<file path="config.mk">
export PLATFORM = asap7
export DESIGN_NAME = mem_stage_flat
export DESIGN_NICKNAME = d
export VERILOG_FILES = /design/src/rtl/mem_stage_pkg.sv /design/src/rtl/mem_stage_if.sv /design/src/rtl/mem_bus_if.sv /design/src/rtl/mem_stage.sv /design/src/flat_wrapper.sv
export SDC_FILE = /design/constraint.sdc
export NUM_CORES = 1
export LEC_CHECK = 0
export BUFFER_PORTS_ARGS = -buffer_cell BUFx2_ASAP7_75t_R
export CAP_MARGIN = 20
export CORE_MARGIN = 1.2
export CORE_UTILIZATION = 40
export CORNER = WC
export DETAILED_ROUTE_END_ITERATION = 16
export GPL_TIMING_DRIVEN = 0
export PLACE_DENSITY = 0.73
export SLEW_MARGIN = 30
export SYNTH_ARGS = -nofsm -noshare
export SYNTH_HDL_FRONTEND = slang
export SYNTH_SLANG_ARGS = --single-unit
export TNS_END_PERCENT = 50
</file>
<file path="constraint.sdc">
# times in ps, capacitances in fF
create_clock -name clk -period 770 [get_ports clk]
set_clock_uncertainty 5 [all_clocks]
set_input_delay 154 -clock clk [delete_from_list [all_inputs] [get_ports clk]]
set_output_delay 154 -clock clk [all_outputs]
set_load 2 [all_outputs]
</file>
<file path="src/rtl/mem_stage_pkg.sv">
// Shared types and constants for the MEM stage.
// Imported by the MEM stage, its bus sub-unit and its interface.
package mem_stage_pkg;

   localparam int WORD_ADDR_W = 30;
   localparam int WORD_DATA_W = 32;
   localparam int REG_ADDR_W  = 5;
   localparam int MEM_OP_W    = 2;
   localparam int CTRL_OP_W   = 2;
   localparam int ISA_EXP_W   = 3;

   typedef logic [WORD_ADDR_W-1:0] word_addr_t;
   typedef logic [WORD_DATA_W-1:0] word_data_t;
   typedef logic [REG_ADDR_W-1:0]  reg_addr_t;
   typedef logic [MEM_OP_W-1:0]    mem_op_t;
   typedef logic [CTRL_OP_W-1:0]   ctrl_op_t;
   typedef logic [ISA_EXP_W-1:0]   isa_exp_t;

   localparam mem_op_t MEM_OP_NOP = 2'd0;
   localparam mem_op_t MEM_OP_LDW = 2'd1;
   localparam mem_op_t MEM_OP_STW = 2'd2;

   localparam isa_exp_t ISA_EXP_NO_EXP     = 3'd0;
   localparam isa_exp_t ISA_EXP_MISS_ALIGN = 3'd4;

   localparam logic ENABLE_  = 1'b0;
   localparam logic DISABLE_ = 1'b1;
   localparam logic READ     = 1'b1;
   localparam logic WRITE    = 1'b0;

   typedef enum logic [1:0] {
      BUS_IDLE   = 2'd0,
      BUS_REQ    = 2'd1,
      BUS_ACCESS = 2'd2,
      BUS_STALL  = 2'd3
   } bus_state_t;

   typedef struct packed {
      word_addr_t pc;
      logic       en;
      logic       br_flag;
      ctrl_op_t   ctrl_op;
      reg_addr_t  dst_addr;
      logic       gpr_we_;
      isa_exp_t   exp_code;
      word_data_t out;
   } mem_wb_t;

   localparam mem_wb_t MEM_WB_RST = '{
      pc:       '0,
      en:       1'b0,
      br_flag:  1'b0,
      ctrl_op:  '0,
      dst_addr: '0,
      gpr_we_:  DISABLE_,
      exp_code: ISA_EXP_NO_EXP,
      out:      '0
   };

   function automatic logic is_mem_op(input mem_op_t op);
      return (op == MEM_OP_LDW) || (op == MEM_OP_STW);
   endfunction

endpackage

</file>
<file path="src/rtl/mem_stage_if.sv">
// Memory-side signals of the MEM stage: scratch-pad port and
// shared arbitrated bus port.
interface mem_stage_if;
   import mem_stage_pkg::*;

   word_data_t spm_rd_data;
   word_addr_t spm_addr;
   logic       spm_as_;
   logic       spm_rw;
   word_data_t spm_wr_data;

   word_data_t bus_rd_data;
   logic       bus_rdy_;
   logic       bus_grnt_;
   logic       bus_req_;
   word_addr_t bus_addr;
   logic       bus_as_;
   logic       bus_rw;
   word_data_t bus_wr_data;

   modport master (
      input  spm_rd_data,
      output spm_addr, spm_as_, spm_rw, spm_wr_data,
      input  bus_rd_data, bus_rdy_, bus_grnt_,
      output bus_req_, bus_addr, bus_as_, bus_rw, bus_wr_data
   );

   modport slave (
      output spm_rd_data,
      input  spm_addr, spm_as_, spm_rw, spm_wr_data,
      output bus_rd_data, bus_rdy_, bus_grnt_,
      input  bus_req_, bus_addr, bus_as_, bus_rw, bus_wr_data
   );

endinterface

</file>
<file path="src/rtl/mem_bus_if.sv">
// SPM / bus access unit: region decode, bus request FSM and
// read buffer that holds bus data while the pipeline is stalled.
module mem_bus_if
   import mem_stage_pkg::*;
#(
   parameter logic [2:0] SPM_SEL = 3'b011
) (
   input  logic       clk,
   input  logic       reset_,
   input  logic       stall,
   input  logic       flush,
   input  mem_op_t    mem_op,
   input  logic       access,
   input  word_addr_t addr,
   input  word_data_t wr_data,
   output word_data_t rd_data,
   output logic       busy,
   mem_stage_if.master mif
);

   bus_state_t state;
   bus_state_t state_nxt;
   word_data_t rd_buf;
   logic       rd_buf_we;
   logic       op_rw;
   logic       spm_hit;
   logic       bus_hit;

   assign op_rw   = (mem_op == MEM_OP_LDW) ? READ : WRITE;
   assign spm_hit = access & (addr[29:27] == SPM_SEL);
   assign bus_hit = access & (addr[29:27] != SPM_SEL);

   always_ff @(posedge clk or negedge reset_) begin
      if (!reset_) begin
         state  <= BUS_IDLE;
         rd_buf <= '0;
      end else begin
         state <= state_nxt;
         if (rd_buf_we) rd_buf <= mif.bus_rd_data;
      end
   end

   always_comb begin
      state_nxt       = state;
      rd_data         = '0;
      busy            = 1'b0;
      rd_buf_we       = 1'b0;
      mif.spm_addr    = addr;
      mif.spm_as_     = DISABLE_;
      mif.spm_rw      = op_rw;
      mif.spm_wr_data = wr_data;
      mif.bus_req_    = DISABLE_;
      mif.bus_addr    = '0;
      mif.bus_as_     = DISABLE_;
      mif.bus_rw      = READ;
      mif.bus_wr_data = '0;
      unique case (state)
         BUS_IDLE: begin
            if (spm_hit) begin
               mif.spm_as_ = ENABLE_;
               rd_data     = mif.spm_rd_data;
            end else if (bus_hit && !flush) begin
               mif.bus_req_ = ENABLE_;
               busy         = 1'b1;
               state_nxt    = BUS_REQ;
            end
         end
         BUS_REQ: begin
            mif.bus_req_ = ENABLE_;
            busy         = 1'b1;
            if (mif.bus_grnt_ == ENABLE_) begin
               mif.bus_as_     = ENABLE_;
               mif.bus_addr    = addr;
               mif.bus_rw      = op_rw;
               mif.bus_wr_data = wr_data;
               state_nxt       = BUS_ACCESS;
            end
         end
         BUS_ACCESS: begin
            mif.bus_req_ = ENABLE_;
            busy         = 1'b1;
            if (mif.bus_rdy_ == ENABLE_) begin
               mif.bus_req_ = DISABLE_;
               busy         = 1'b0;
               rd_buf_we    = 1'b1;
               rd_data      = mif.bus_rd_data;
               state_nxt    = stall ? BUS_STALL : BUS_IDLE;
            end
         end
         BUS_STALL: begin
            // pipeline still held: replay buffered bus data
            rd_data = rd_buf;
            if (!stall) state_nxt = BUS_IDLE;
         end
         default: state_nxt = BUS_IDLE;
      endcase
   end

endmodule

</file>
<file path="src/rtl/mem_stage.sv">
// Pipeline MEM stage: alignment check, SPM/bus access and the
// MEM/WB pipeline register with forwarding output.
module mem_stage
   import mem_stage_pkg::*;
#(
   parameter logic [2:0] SPM_SEL = 3'b011
) (
   input  logic       clk,
   input  logic       reset_,
   input  logic       stall,
   input  logic       flush,
   output logic       busy,
   input  word_addr_t ex_pc,
   input  logic       ex_en,
   input  logic       ex_br_flag,
   input  mem_op_t    ex_mem_op,
   input  word_data_t ex_mem_wr_data,
   input  ctrl_op_t   ex_ctrl_op,
   input  reg_addr_t  ex_dst_addr,
   input  logic       ex_gpr_we_,
   input  isa_exp_t   ex_exp_code,
   input  word_data_t ex_out,
   mem_stage_if.master mif,
   output word_addr_t mem_pc,
   output logic       mem_en,
   output logic       mem_br_flag,
   output ctrl_op_t   mem_ctrl_op,
   output reg_addr_t  mem_dst_addr,
   output logic       mem_gpr_we_,
   output isa_exp_t   mem_exp_code,
   output word_data_t mem_out,
   output word_data_t fwd_data
);

   logic       mem_req;
   logic       access;
   logic       miss_align;
   word_data_t rd_data;
   word_data_t result;
   mem_wb_t    wb;

   assign mem_req    = ex_en & is_mem_op(ex_mem_op);
   assign access     = mem_req & (ex_out[1:0] == 2'b00);
   assign miss_align = mem_req & (ex_out[1:0] != 2'b00);

   mem_bus_if #(
      .SPM_SEL (SPM_SEL)
   ) u_bus (
      .clk     (clk),
      .reset_  (reset_),
      .stall   (stall),
      .flush   (flush),
      .mem_op  (ex_mem_op),
      .access  (access),
      .addr    (ex_out[31:2]),
      .wr_data (ex_mem_wr_data),
      .rd_data (rd_data),
      .busy    (busy),
      .mif     (mif)
   );

   assign result   = (access && ex_mem_op == MEM_OP_LDW) ? rd_data : ex_out;
   assign fwd_data = result;

   always_ff @(posedge clk or negedge reset_) begin
      if (!reset_) begin
         wb <= MEM_WB_RST;
      end else if (!stall) begin
         if (flush) begin
            wb <= MEM_WB_RST;
         end else if (miss_align) begin
            wb <= '{
               pc:       ex_pc,
               en:       ex_en,
               br_flag:  ex_br_flag,
               ctrl_op:  ex_ctrl_op,
               dst_addr: ex_dst_addr,
               gpr_we_:  DISABLE_,
               exp_code: ISA_EXP_MISS_ALIGN,
               out:      '0
            };
         end else begin
            wb <= '{
               pc:       ex_pc,
               en:       ex_en,
               br_flag:  ex_br_flag,
               ctrl_op:  ex_ctrl_op,
               dst_addr: ex_dst_addr,
               gpr_we_:  ex_gpr_we_,
               exp_code: ex_exp_code,
               out:      result
            };
         end
      end
   end

   assign mem_pc       = wb.pc;
   assign mem_en       = wb.en;
   assign mem_br_flag  = wb.br_flag;
   assign mem_ctrl_op  = wb.ctrl_op;
   assign mem_dst_addr = wb.dst_addr;
   assign mem_gpr_we_  = wb.gpr_we_;
   assign mem_exp_code = wb.exp_code;
   assign mem_out      = wb.out;

endmodule

</file>
<file path="src/flat_wrapper.sv">
// flat-port wrapper written by rule: the top's interface ports become plain ports
module mem_stage_flat import mem_stage_pkg::*;
#(
   parameter logic [2:0] SPM_SEL = 3'b011
)
  (clk, reset_, stall, flush, busy, ex_pc, ex_en, ex_br_flag, ex_mem_op, ex_mem_wr_data, ex_ctrl_op, ex_dst_addr, ex_gpr_we_, ex_exp_code, ex_out, mem_pc, mem_en, mem_br_flag, mem_ctrl_op, mem_dst_addr, mem_gpr_we_, mem_exp_code, mem_out, fwd_data, mif_spm_rd_data, mif_spm_addr, mif_spm_as_, mif_spm_rw, mif_spm_wr_data, mif_bus_rd_data, mif_bus_rdy_, mif_bus_grnt_, mif_bus_req_, mif_bus_addr, mif_bus_as_, mif_bus_rw, mif_bus_wr_data);
  mem_stage_if mif_i ();
  input  logic clk;
  input  logic reset_;
  input  logic stall;
  input  logic flush;
  output logic busy;
  input  word_addr_t ex_pc;
  input  logic ex_en;
  input  logic ex_br_flag;
  input  mem_op_t ex_mem_op;
  input  word_data_t ex_mem_wr_data;
  input  ctrl_op_t ex_ctrl_op;
  input  reg_addr_t ex_dst_addr;
  input  logic ex_gpr_we_;
  input  isa_exp_t ex_exp_code;
  input  word_data_t ex_out;
  output word_addr_t mem_pc;
  output logic mem_en;
  output logic mem_br_flag;
  output ctrl_op_t mem_ctrl_op;
  output reg_addr_t mem_dst_addr;
  output logic mem_gpr_we_;
  output isa_exp_t mem_exp_code;
  output word_data_t mem_out;
  output word_data_t fwd_data;
  input wire logic [$bits(mif_i.spm_rd_data)-1:0] mif_spm_rd_data;
  output wire logic [$bits(mif_i.spm_addr)-1:0] mif_spm_addr;
  output wire logic [$bits(mif_i.spm_as_)-1:0] mif_spm_as_;
  output wire logic [$bits(mif_i.spm_rw)-1:0] mif_spm_rw;
  output wire logic [$bits(mif_i.spm_wr_data)-1:0] mif_spm_wr_data;
  input wire logic [$bits(mif_i.bus_rd_data)-1:0] mif_bus_rd_data;
  input wire logic [$bits(mif_i.bus_rdy_)-1:0] mif_bus_rdy_;
  input wire logic [$bits(mif_i.bus_grnt_)-1:0] mif_bus_grnt_;
  output wire logic [$bits(mif_i.bus_req_)-1:0] mif_bus_req_;
  output wire logic [$bits(mif_i.bus_addr)-1:0] mif_bus_addr;
  output wire logic [$bits(mif_i.bus_as_)-1:0] mif_bus_as_;
  output wire logic [$bits(mif_i.bus_rw)-1:0] mif_bus_rw;
  output wire logic [$bits(mif_i.bus_wr_data)-1:0] mif_bus_wr_data;
  assign mif_i.spm_rd_data = mif_spm_rd_data;
  assign mif_spm_addr = mif_i.spm_addr;
  assign mif_spm_as_ = mif_i.spm_as_;
  assign mif_spm_rw = mif_i.spm_rw;
  assign mif_spm_wr_data = mif_i.spm_wr_data;
  assign mif_i.bus_rd_data = mif_bus_rd_data;
  assign mif_i.bus_rdy_ = mif_bus_rdy_;
  assign mif_i.bus_grnt_ = mif_bus_grnt_;
  assign mif_bus_req_ = mif_i.bus_req_;
  assign mif_bus_addr = mif_i.bus_addr;
  assign mif_bus_as_ = mif_i.bus_as_;
  assign mif_bus_rw = mif_i.bus_rw;
  assign mif_bus_wr_data = mif_i.bus_wr_data;
  mem_stage #(.SPM_SEL(SPM_SEL)) u_core (.clk(clk), .reset_(reset_), .stall(stall), .flush(flush), .busy(busy), .ex_pc(ex_pc), .ex_en(ex_en), .ex_br_flag(ex_br_flag), .ex_mem_op(ex_mem_op), .ex_mem_wr_data(ex_mem_wr_data), .ex_ctrl_op(ex_ctrl_op), .ex_dst_addr(ex_dst_addr), .ex_gpr_we_(ex_gpr_we_), .ex_exp_code(ex_exp_code), .ex_out(ex_out), .mif(mif_i), .mem_pc(mem_pc), .mem_en(mem_en), .mem_br_flag(mem_br_flag), .mem_ctrl_op(mem_ctrl_op), .mem_dst_addr(mem_dst_addr), .mem_gpr_we_(mem_gpr_we_), .mem_exp_code(mem_exp_code), .mem_out(mem_out), .fwd_data(fwd_data));
endmodule
</file>
==> results_dict.tcl, run 1 <==
set metrics [dict create \
    start_util 0.4080 \
    gp_congestion 0.5647 \
    path_max_fanout 10 \
    drt-initial-drc-count 109 \
    post-cts-setup-buffers 0 \
    drc 0 \
    clk_latency_ps 101 \
    fmax_mhz 1350 \
    hold_class "in -> async" \
    wl_per_cell_um 2.350 \
    final_common_cell "BUFx2" \
    crit_chain "INVx1 -> AND3x1 -> BUFx2 -> AO221x1 -> AO21x1 -> AND2x2 -> BUFx2" \
    tightestPinTransition_ps 96.19 \
    drtAntennaViolNets 0 \
    endpoint_kind "output port" \
    seqCellArea_um2 41.32 \
    final_layout_size_suffix_gt1_frac 0.5493 \
    critPathMostFrequentCell "BUFx2" \
    critPathMaxStageDelay_ps 136 \
    crit_family "buffers and inverters" \
    ys_ff_latch 109 \
    slowest_stage "DFFASRHQNx1" \
    rrSetupSlack_ps 243 \
    yosysTopAreaCell "DFFASRHQNx1" \
    m3_wirelength_um 1336 \
    r2r_start "u_core.u_bus.state[1]$_DFFE_PN0P_" \
    p_leak_nw 1499 \
    setup_violations 0 \
    grt_max_degree 50 \
    wl_um 3240 \
    dr.pass1.iters 4 \
    synth_warnings 1 \
    worstSetupStartpointType "flop" \
    finalNetCount 1441 \
    core_um2 231.1 \
    synthArstFlopShare 1.000 \
    m4_length_um 454 \
    layout_common_cells "BUFx2, INVx1, DFFASRHQNx1, TIEHIx1, AND2x2" \
    cts_inserted_buffers 9 \
    maxCapViolCount 0 \
    grt_pass1_vias 8270 \
    final_cells 1379 \
    overflow 0 \
    arrival_ps 582 \
    io_pins 416 \
    area_growth_pct 44.09 \
    r2r_cells 7 \
    path_clk_slew_ps 55 \
    ctsResizeCount 0 \
    netlist-cell-type-count 29 \
    status "finished clean" \
    synth_comb_area_leader "compound AO/OA/AOI/OAI gates" \
    setup_tns_ps 0 \
    critPathRequiredTime_ps 611 \
    wl_m2_um 1162 \
    place_area_um2 133.5 \
    ys_top_cells_by_area "DFFASRHQNx1, BUFx2, AND2x2, INVx1, AO21x1" \
    fin_area_um2 135.8 \
    cts-htree-levels 3 \
    die_h_um 17.75 \
    syn_inst 726 \
    synth_area_um2 94.27 \
    synth_compound_area_frac 0.2272 \
    clkSinkCount 109 \
    rsz0062_at_grt "no" \
    max-clock-path-buffers 2 \
    max_slew_margin 0.6994 \
    portBuffers 415 \
    avgSynthCellArea_um2 0.1299 \
    cp_num_buf_inv 3 \
    synth-xor-area-share 0.001701 \
    worst-setup-path-type "reg -> out" \
    ir_worst_vdd_v 0.001343 \
    period_share 0.9620 \
    synth_ff_type "DFFASRHQNx1" \
    synth_fa_ha_area_frac 0 \
    netlist.area_leader.share 0.4383 \
    r2r_end "u_core.mem_out[20]$_DFFE_PN0N_" \
    rows 56 \
    grt_pass1_wl_um 4766 \
    startpoint "u_core.u_bus.state[1]$_DFFE_PN0P_" \
    die_x_um 17.75 \
    powerDensity_mw_per_mm2 3188 \
    hold_buffers 0 \
    via_count 9029 \
    crit_end "fwd_data[4]" \
    die-area_um2 315.1 \
    dp_hpwl_um 2660 \
    cts_tree "done" \
    cts-root-buf "BUFx4" \
    grt_use_total 0.1201 \
    avgViaCountPerCell 6.547 \
    ys_seq_area_frac 0.4383 \
    drv_slew 0 \
    filler_cell_count 1390 \
    multiInputGateArea_um2 36.51 \
    synth-simple-area-share 0.1584 \
    path_depth 7 \
    placedCellCount 1363 \
    layout_min_cycle_time_ps 740.7 \
    num_antenna_cells 0 \
    hold_viol_final 0 \
]
-- logic make-up (layout without fill, tap and decap cells) --
group                     after synthesis  after routing
AOI/OAI and AO/OA                     180            180
DFF                                   109            109
and+or+nand+nor                       169            169
other                                   1            109
xor gates and xnor gates                1              1
buffers and inverters                 266            699
-- stage by stage --
step	setup slack [ps]	power (mW)	util	hold slack [ps]
floorplan	186.0	0.2937	-	75.31
global placement	90.20	0.3591	0.5735	78.05
detailed placement	87.83	0.3619	0.5777	79.68
CTS	27.47	0.4350	0.5879	31.43
global route	9.842	0.4504	0.5879	24.42
finish	29.28	0.4331	0.5879	35.08
-- where the power goes --
part           total, mW  leakage (nW)  internal, mW  switching, mW
logic              0.200          1230        0.0985         0.0999
clock network     0.0740          30.9        0.0231         0.0509
registers          0.159           237         0.142         0.0174
-- synthesized netlist by cell type (all sizes together), types with 2 or more instances --
cell,number
OAI21,2
AO22,28
NOR2,37
DFFASRHQN,109
BUF,146
AND2,77
AND3,36
AO21,57
OA211,3
AOI22,2
INV,120
OR2,13
OA22,19
AO221,30
OA21,2
AO32,34
-- worst min-delay path by stage --
| stage | from | endpoint |
|---|---|---|
| after detailed placement | u_core.mem_gpr_we_$_DFFE_PN1N_ | u_core.mem_gpr_we_$_DFFE_PN1N_ |
| after CTS | reset_ | u_core.mem_pc[5]$_DFFE_PN0N_ |
| final | reset_ | u_core.mem_pc[0]$_DFFE_PN0N_ |
| after global placement | u_core.mem_gpr_we_$_DFFE_PN1N_ | u_core.mem_gpr_we_$_DFFE_PN1N_ |
| after floorplan | u_core.mem_gpr_we_$_DFFE_PN1N_ | u_core.mem_gpr_we_$_DFFE_PN1N_ |
| after global routing | reset_ | u_core.mem_pc[1]$_DFFE_PN0N_ |
-- worst register-to-register path, stage delays in order (launching register included) --
cell and delay, ps:
DFFASRHQNx1 136, INVx1 69, AND3x1 74, BUFx2 61
AO221x1 55, OA22x2 40, AO32x1 37, BUFx3 26
-- routing by layer --
layer	global-route usage	up-vias	share of wire
M7	0	-	0
M6	0	0	0
M5	0.06150	0	0.088
M4	0.06038	283	0.14
M3	0.2103	798	0.41
M2	0.2660	4663	0.36
M1	-	3285	-
-- sequential cells by signal, indices dropped and copies added (netlist names), 2 cells and up --
| signal | flops |
|---|---|
| u_core.mem_out | 32 |
| u_core.u_bus.state | 2 |
| u_core.mem_ctrl_op | 2 |
| u_core.mem_exp_code | 3 |
| u_core.u_bus.rd_buf | 32 |
| u_core.mem_dst_addr | 5 |
| u_core.mem_pc | 30 |
-- layout make-up --
| type | count | share of cell area |
|---|---|---|
| buffer | 146 | 0.08211 |
| clock buffer | 9 | 0.006762 |
| clock inverter | 7 | 0.01052 |
| inverter | 120 | 0.03864 |
| multi-input combinational | 350 | 0.2688 |
| sequential | 109 | 0.3042 |
| tap | 112 | 0.02404 |
| tie | 109 | 0.03510 |
| timing repair buffer | 417 | 0.2299 |
Note: power is estimated with default switching activity, not from simulation.
==> inputs of run 2 (changes only) <==
--- a/config.mk
+++ b/config.mk
@@ -13,6 +13,7 @@
 export DETAILED_ROUTE_END_ITERATION = 16
 export GPL_TIMING_DRIVEN = 0
 export PLACE_DENSITY = 0.73
+export REMOVE_ABC_BUFFERS = 1
 export SLEW_MARGIN = 30
 export SYNTH_ARGS = -nofsm -noshare
 export SYNTH_HDL_FRONTEND = slang
==> constraint.sdc (replaced) <==
# times in ps, capacitances in fF
create_clock -name clk -period 860 [get_ports clk]
set_clock_uncertainty 5 [all_clocks]
set_input_delay 172 -clock clk [delete_from_list [all_inputs] [get_ports clk]]
set_output_delay 172 -clock clk [all_outputs]
set_load 2 [all_outputs]
==> run 2 against run 1 <==
  * Via count shrank 7.1%
  * Worst hold slack gained 25 ps
  * Clock power shrank 7.0%
  * Total power shrank 10%
  * Worst setup slack gained 18 ps
  * Core utilization shrank 2.3 points
  * Routed wire length shrank 11%
  * Flip-flop and latch count is the same
  * Die area is the same
  * First-iteration DRC count grew 66%
  * Non-clock buffer count shrank 94
  * Critical path type unchanged
==> results_dict.tcl, run 2 (synthesized netlist as in run 1, its figures left out) <==
set metrics [dict create \
    final_common_cell "BUFx2" \
    m4_length_um 370 \
    r2r_end "u_core.mem_out[16]$_DFFE_PN0N_" \
    p_leak_nw 1460 \
    fmax_mhz 1231 \
    drv_slew 0 \
    via_count 8387 \
    portBuffers 415 \
    ir_worst_vdd_v 0.001033 \
    fin_area_um2 130.6 \
    worstSetupStartpointType "flop" \
    worst-setup-path-type "reg -> out" \
    dr.pass1.iters 3 \
    num_antenna_cells 0 \
    dp_hpwl_um 2416 \
    cts-root-buf "BUFx4" \
    layout_common_cells "BUFx2, INVx1, DFFASRHQNx1, TIEHIx1, AND2x2" \
    drtAntennaViolNets 0 \
    die-area_um2 315.1 \
    filler_cell_count 1311 \
    wl_per_cell_um 2.252 \
    final_layout_size_suffix_gt1_frac 0.5149 \
    cts_inserted_buffers 9 \
    avgViaCountPerCell 6.527 \
    overflow 0 \
    status "finished clean" \
    r2r_start "u_core.u_bus.state[1]$_DFFE_PN0P_" \
    hold_viol_final 0 \
    drc 0 \
    m3_wirelength_um 1216 \
    core_um2 231.1 \
    cts_tree "done" \
    clk_latency_ps 100 \
    grt_max_degree 49 \
    critPathRequiredTime_ps 683 \
    tightestPinTransition_ps 147.4 \
    wl_um 2894 \
    final_cells 1285 \
    path_clk_slew_ps 48 \
    cts-htree-levels 3 \
    grt_pass1_vias 7990 \
    io_pins 416 \
    place_area_um2 127.8 \
    rsz0062_at_grt "no" \
    clkSinkCount 109 \
    max-clock-path-buffers 2 \
    setup_violations 0 \
    wl_m2_um 1016 \
    maxCapViolCount 0 \
    placedCellCount 1263 \
    grt_pass1_wl_um 4382 \
    rrSetupSlack_ps 312 \
    top_layer "M5" \
    start_util 0.4080 \
    r2r_cells 9 \
    arrival_ps 636 \
    power_uw 389.4 \
    path_max_fanout 9 \
    endpoint_kind "output port" \
    gp_congestion 0.5730 \
    layout_min_cycle_time_ps 812.6 \
    area_growth_pct 38.56 \
    die_x_um 17.75 \
    hold_class "in -> async" \
    hold_buffers 0 \
    die_h_um 17.75 \
    drt-initial-drc-count 181 \
    period_share 0.9449 \
    final_util 0.5653 \
    powerDensity_mw_per_mm2 2981 \
    grt_use_total 0.1083 \
    rows 56 \
    finalNetCount 1347 \
    max_slew_margin 0.5393 \
]
run 2: worst max-delay path by stage:
stage                                       from      endpoint  slack [ps]  cells past startpoint
3_5_place_dp                        mif_bus_rdy_  fwd_data[23]          72                     11
2_1_floorplan                       mif_bus_rdy_  fwd_data[10]        -169                      5
5_1_grt        u_core.u_bus.state[1]$_DFFE_PN0P_  fwd_data[23]          13                     10
4_1_cts        u_core.u_bus.state[0]$_DFFE_PN0P_  fwd_data[23]          23                      9
3_3_place_gp                        mif_bus_rdy_  fwd_data[23]        -333                      7
6_report       u_core.u_bus.state[1]$_DFFE_PN0P_  fwd_data[23]          47                     10
run 2: cell type report:
cell class	count	area, µm²	share of cell area
clock buffer	12	1.502	0.01150
clock inverter	4	0.8311	0.006362
inverter	120	5.263	0.04029
multi-input combinational	350	36.52	0.2796
sequential	109	41.32	0.3163
tap	112	3.266	0.02500
tie	109	4.768	0.03650
timing repair buffer	469	37.15	0.2844
run 2: power by group:
part           internal (mW)  switching (mW)  leakage, nW
sequential             0.127          0.0156          237
clock                 0.0281          0.0406         33.6
combinational         0.0898          0.0869         1190
total                  0.245           0.143         1460
run 2: stage by stage:
step / hold slack (ps) / worst slack [ps] / setup TNS [ps]
floorplan: 74.33 / -168.6 / -5966
global placement: 77.65 / -333.3 / -17253
detailed placement: 79.12 / 71.84 / 0
CTS: 55.08 / 22.51 / 0
global route: 51.45 / 12.62 / 0
finish: 60.26 / 47.35 / 0
run 2: repair_timing:
action                                  4_1_cts  5_1_grt
gates resized for setup                       0        1
setup buffers                                 1        5
endpoints found under the hold margin         0        0
endpoints found under the setup margin        3        3
pin swaps                                     0        0
run 2: worst max-delay path: stages (launching register included):
cell         delay [ps]
DFFASRHQNx1         101
INVx1                53
AND3x2               78
BUFx4f               45
BUFx4f               39
BUFx3                41
BUFx3                43
AO221x1              45
AO21x1               29
AND2x2               30
BUFx2                30
run 2: per-layer routing:
metal,vias up,track usage
M7,-,0
M2,4317,0.2254
M3,686,0.1923
M4,287,0.05855
M1,3097,-
M5,0,0.06353
M6,0,0
==> inputs of run 3 (changes only) <==
--- a/config.mk
+++ b/config.mk
@@ -11,7 +11,6 @@
 export CORE_UTILIZATION = 40
 export CORNER = WC
 export DETAILED_ROUTE_END_ITERATION = 16
-export GPL_TIMING_DRIVEN = 0
 export PLACE_DENSITY = 0.73
 export REMOVE_ABC_BUFFERS = 1
 export SLEW_MARGIN = 30
==> run 3 against run 2 <==
  * Flip-flop and latch count stayed put
  * Worst hold slack better by 13 ps
  * First-iteration DRC count increased by 14%
  * Clock power down 4.9%
  * Total power down 4.5%
  * Die area did not move
  * Routed wire length up 1.6%
==> results_dict.tcl, run 3 (synthesized netlist as in run 1, its figures left out) <==
set metrics [dict create \
    status "finished clean" \
    m3_wirelength_um 1224 \
    avgViaCountPerCell 6.796 \
    clkPwrFrac 0.176 \
    grt_pass1_wl_um 4386 \
    hold_viol_final 0 \
    hold_buffers 0 \
    cts-root-buf "BUFx4" \
    fmax_mhz 1244 \
    overflow 0 \
    grt_use_total 0.1085 \
    core_um2 231.1 \
    slowest_stage "DFFASRHQNx1" \
    pwr-share-seq 0.389 \
    setup_violations 0 \
    hold_class "in -> async" \
    wl_m2_um 1023 \
    setup_tns_ps 0 \
    maxCapViolCount 0 \
    rsz0062_at_grt "no" \
    path_max_fanout 59 \
    via_count 8495 \
    dp_hpwl_um 2315 \
    path_clk_slew_ps 51 \
    io_pins 416 \
    tightestPinTransition_ps 200.0 \
    cts_tree "done" \
    m4_length_um 404 \
    start_util 0.4080 \
    cts-htree-levels 3 \
    num_antenna_cells 0 \
    rows 56 \
    drtAntennaViolNets 0 \
    drt-initial-drc-count 207 \
    ctsResizeCount 0 \
    max-clock-path-buffers 2 \
    area_growth_pct 32.88 \
    finalNetCount 1312 \
    combPwrFrac 0.435 \
    cts_inserted_buffers 9 \
    critPathRequiredTime_ps 683 \
    worstSetupStartpointType "flop" \
    portBuffers 415 \
    arrival_ps 627 \
    powerDensity_mw_per_mm2 2969 \
    seqCellArea_um2 41.32 \
    dr.pass1.iters 4 \
    multiInputGateArea_um2 36.51 \
    period_share 0.9344 \
    filler_cell_count 1297 \
    p_leak_nw 1309 \
    die_h_um 17.75 \
    max_slew_margin 0.3749 \
    layout_min_cycle_time_ps 803.6 \
    drc 0 \
    grt_max_degree 60 \
    layout_common_cells "BUFx2, INVx1, DFFASRHQNx1, TIEHIx1, AND2x2" \
    grt_pass1_vias 7852 \
    die_x_um 17.75 \
    switching_share 0.3821 \
    post-cts-setup-buffers 0 \
    die-area_um2 315.1 \
    power_uw 371.9 \
    clk_latency_ps 100 \
    crit_chain "INVx1 -> AND3x1 -> BUFx5 -> AO221x1 -> AO21x1 -> AND2x2 -> BUFx2" \
    ir_worst_vdd_v 0.001159 \
    wl_um 2939 \
    final_layout_size_suffix_gt1_frac 0.4982 \
    gp_congestion 0.5514 \
    wl_per_cell_um 2.351 \
    critPathMaxStageDelay_ps 133 \
    worst-setup-path-type "reg -> out" \
    endpoint_kind "output port" \
    p_switching_uw 142.1 \
    final_common_cell "BUFx2" \
    p_int_uw 228.5 \
    drv_slew 0 \
    clkSinkCount 109 \
]
[run 3: critical path, delay by kind of cell (launching register included)]
kind	cells	cell delay (ps)
AND/OR/NAND/NOR	2	89
flip-flops	1	133
AO/OA/AOI/OAI	2	101
buffers and inverters	3	177
[run 3: metrics by stage]
stage          instances  hold WS (ps)  cell area, µm²    util  worst slack [ps]
2_1_floorplan        688         74.33           87.84       -            -168.6
3_3_place_gp        1230         77.93           122.6  0.5307             122.7
3_5_place_dp        1230         81.54           122.6  0.5307             116.2
4_1_cts             1246         75.59           124.8  0.5403             57.70
5_1_grt             1250         69.98           125.3  0.5422             25.99
6_report            1250         73.17           125.3  0.5422             56.42
[run 3: routing by layer]
layer | global-route usage | up-vias
M7 | 0 | -
M6 | 0 | 0
M5 | 0.06429 | 2
M4 | 0.05354 | 290
M3 | 0.1895 | 782
M2 | 0.2341 | 4394
M1 | - | 3027
[run 3: final timing paths]
path                                                   startpoint                            endpoint  slack [ps]  depth (start not counted)
worst max register to register  u_core.u_bus.state[1]$_DFFE_PN0P_       u_core.mem_out[3]$_DFFE_PN0N_         311                          6
max in group asynchronous                                  reset_  u_core.u_bus.rd_buf[8]$_DFFE_PN0P_         584                          2
min in group clk                   u_core.mem_gpr_we_$_DFFE_PN1N_      u_core.mem_gpr_we_$_DFFE_PN1N_          82                          1
worst min-delay path                                       reset_       u_core.mem_pc[23]$_DFFE_PN0N_          73                          1
worst min register to register     u_core.mem_gpr_we_$_DFFE_PN1N_      u_core.mem_gpr_we_$_DFFE_PN1N_          82                          1
worst max-delay path            u_core.u_bus.state[1]$_DFFE_PN0P_                        fwd_data[17]          56                          7
[run 3: cell type report]
type,count,area share
Clock buffer,10,0.008962
Clock inverter,6,0.008613
Inverter,120,0.04190
Multi-Input combinational cell,350,0.2914
Sequential cell,109,0.3298
Tap cell,112,0.02607
Tie cell,109,0.03806
Timing Repair Buffer,434,0.2551
[run 3: power by group through the flow]
stage / Combinational, mW / Clock, mW / Sequential [mW]
final: 0.162 / 0.0654 / 0.145
after CTS: 0.161 / 0.0664 / 0.145
after global routing: 0.171 / 0.0696 / 0.146
after detailed placement: 0.161 / 0 / 0.147
after floorplan: 0.105 / 0 / 0.145
after global placement: 0.160 / 0 / 0.147
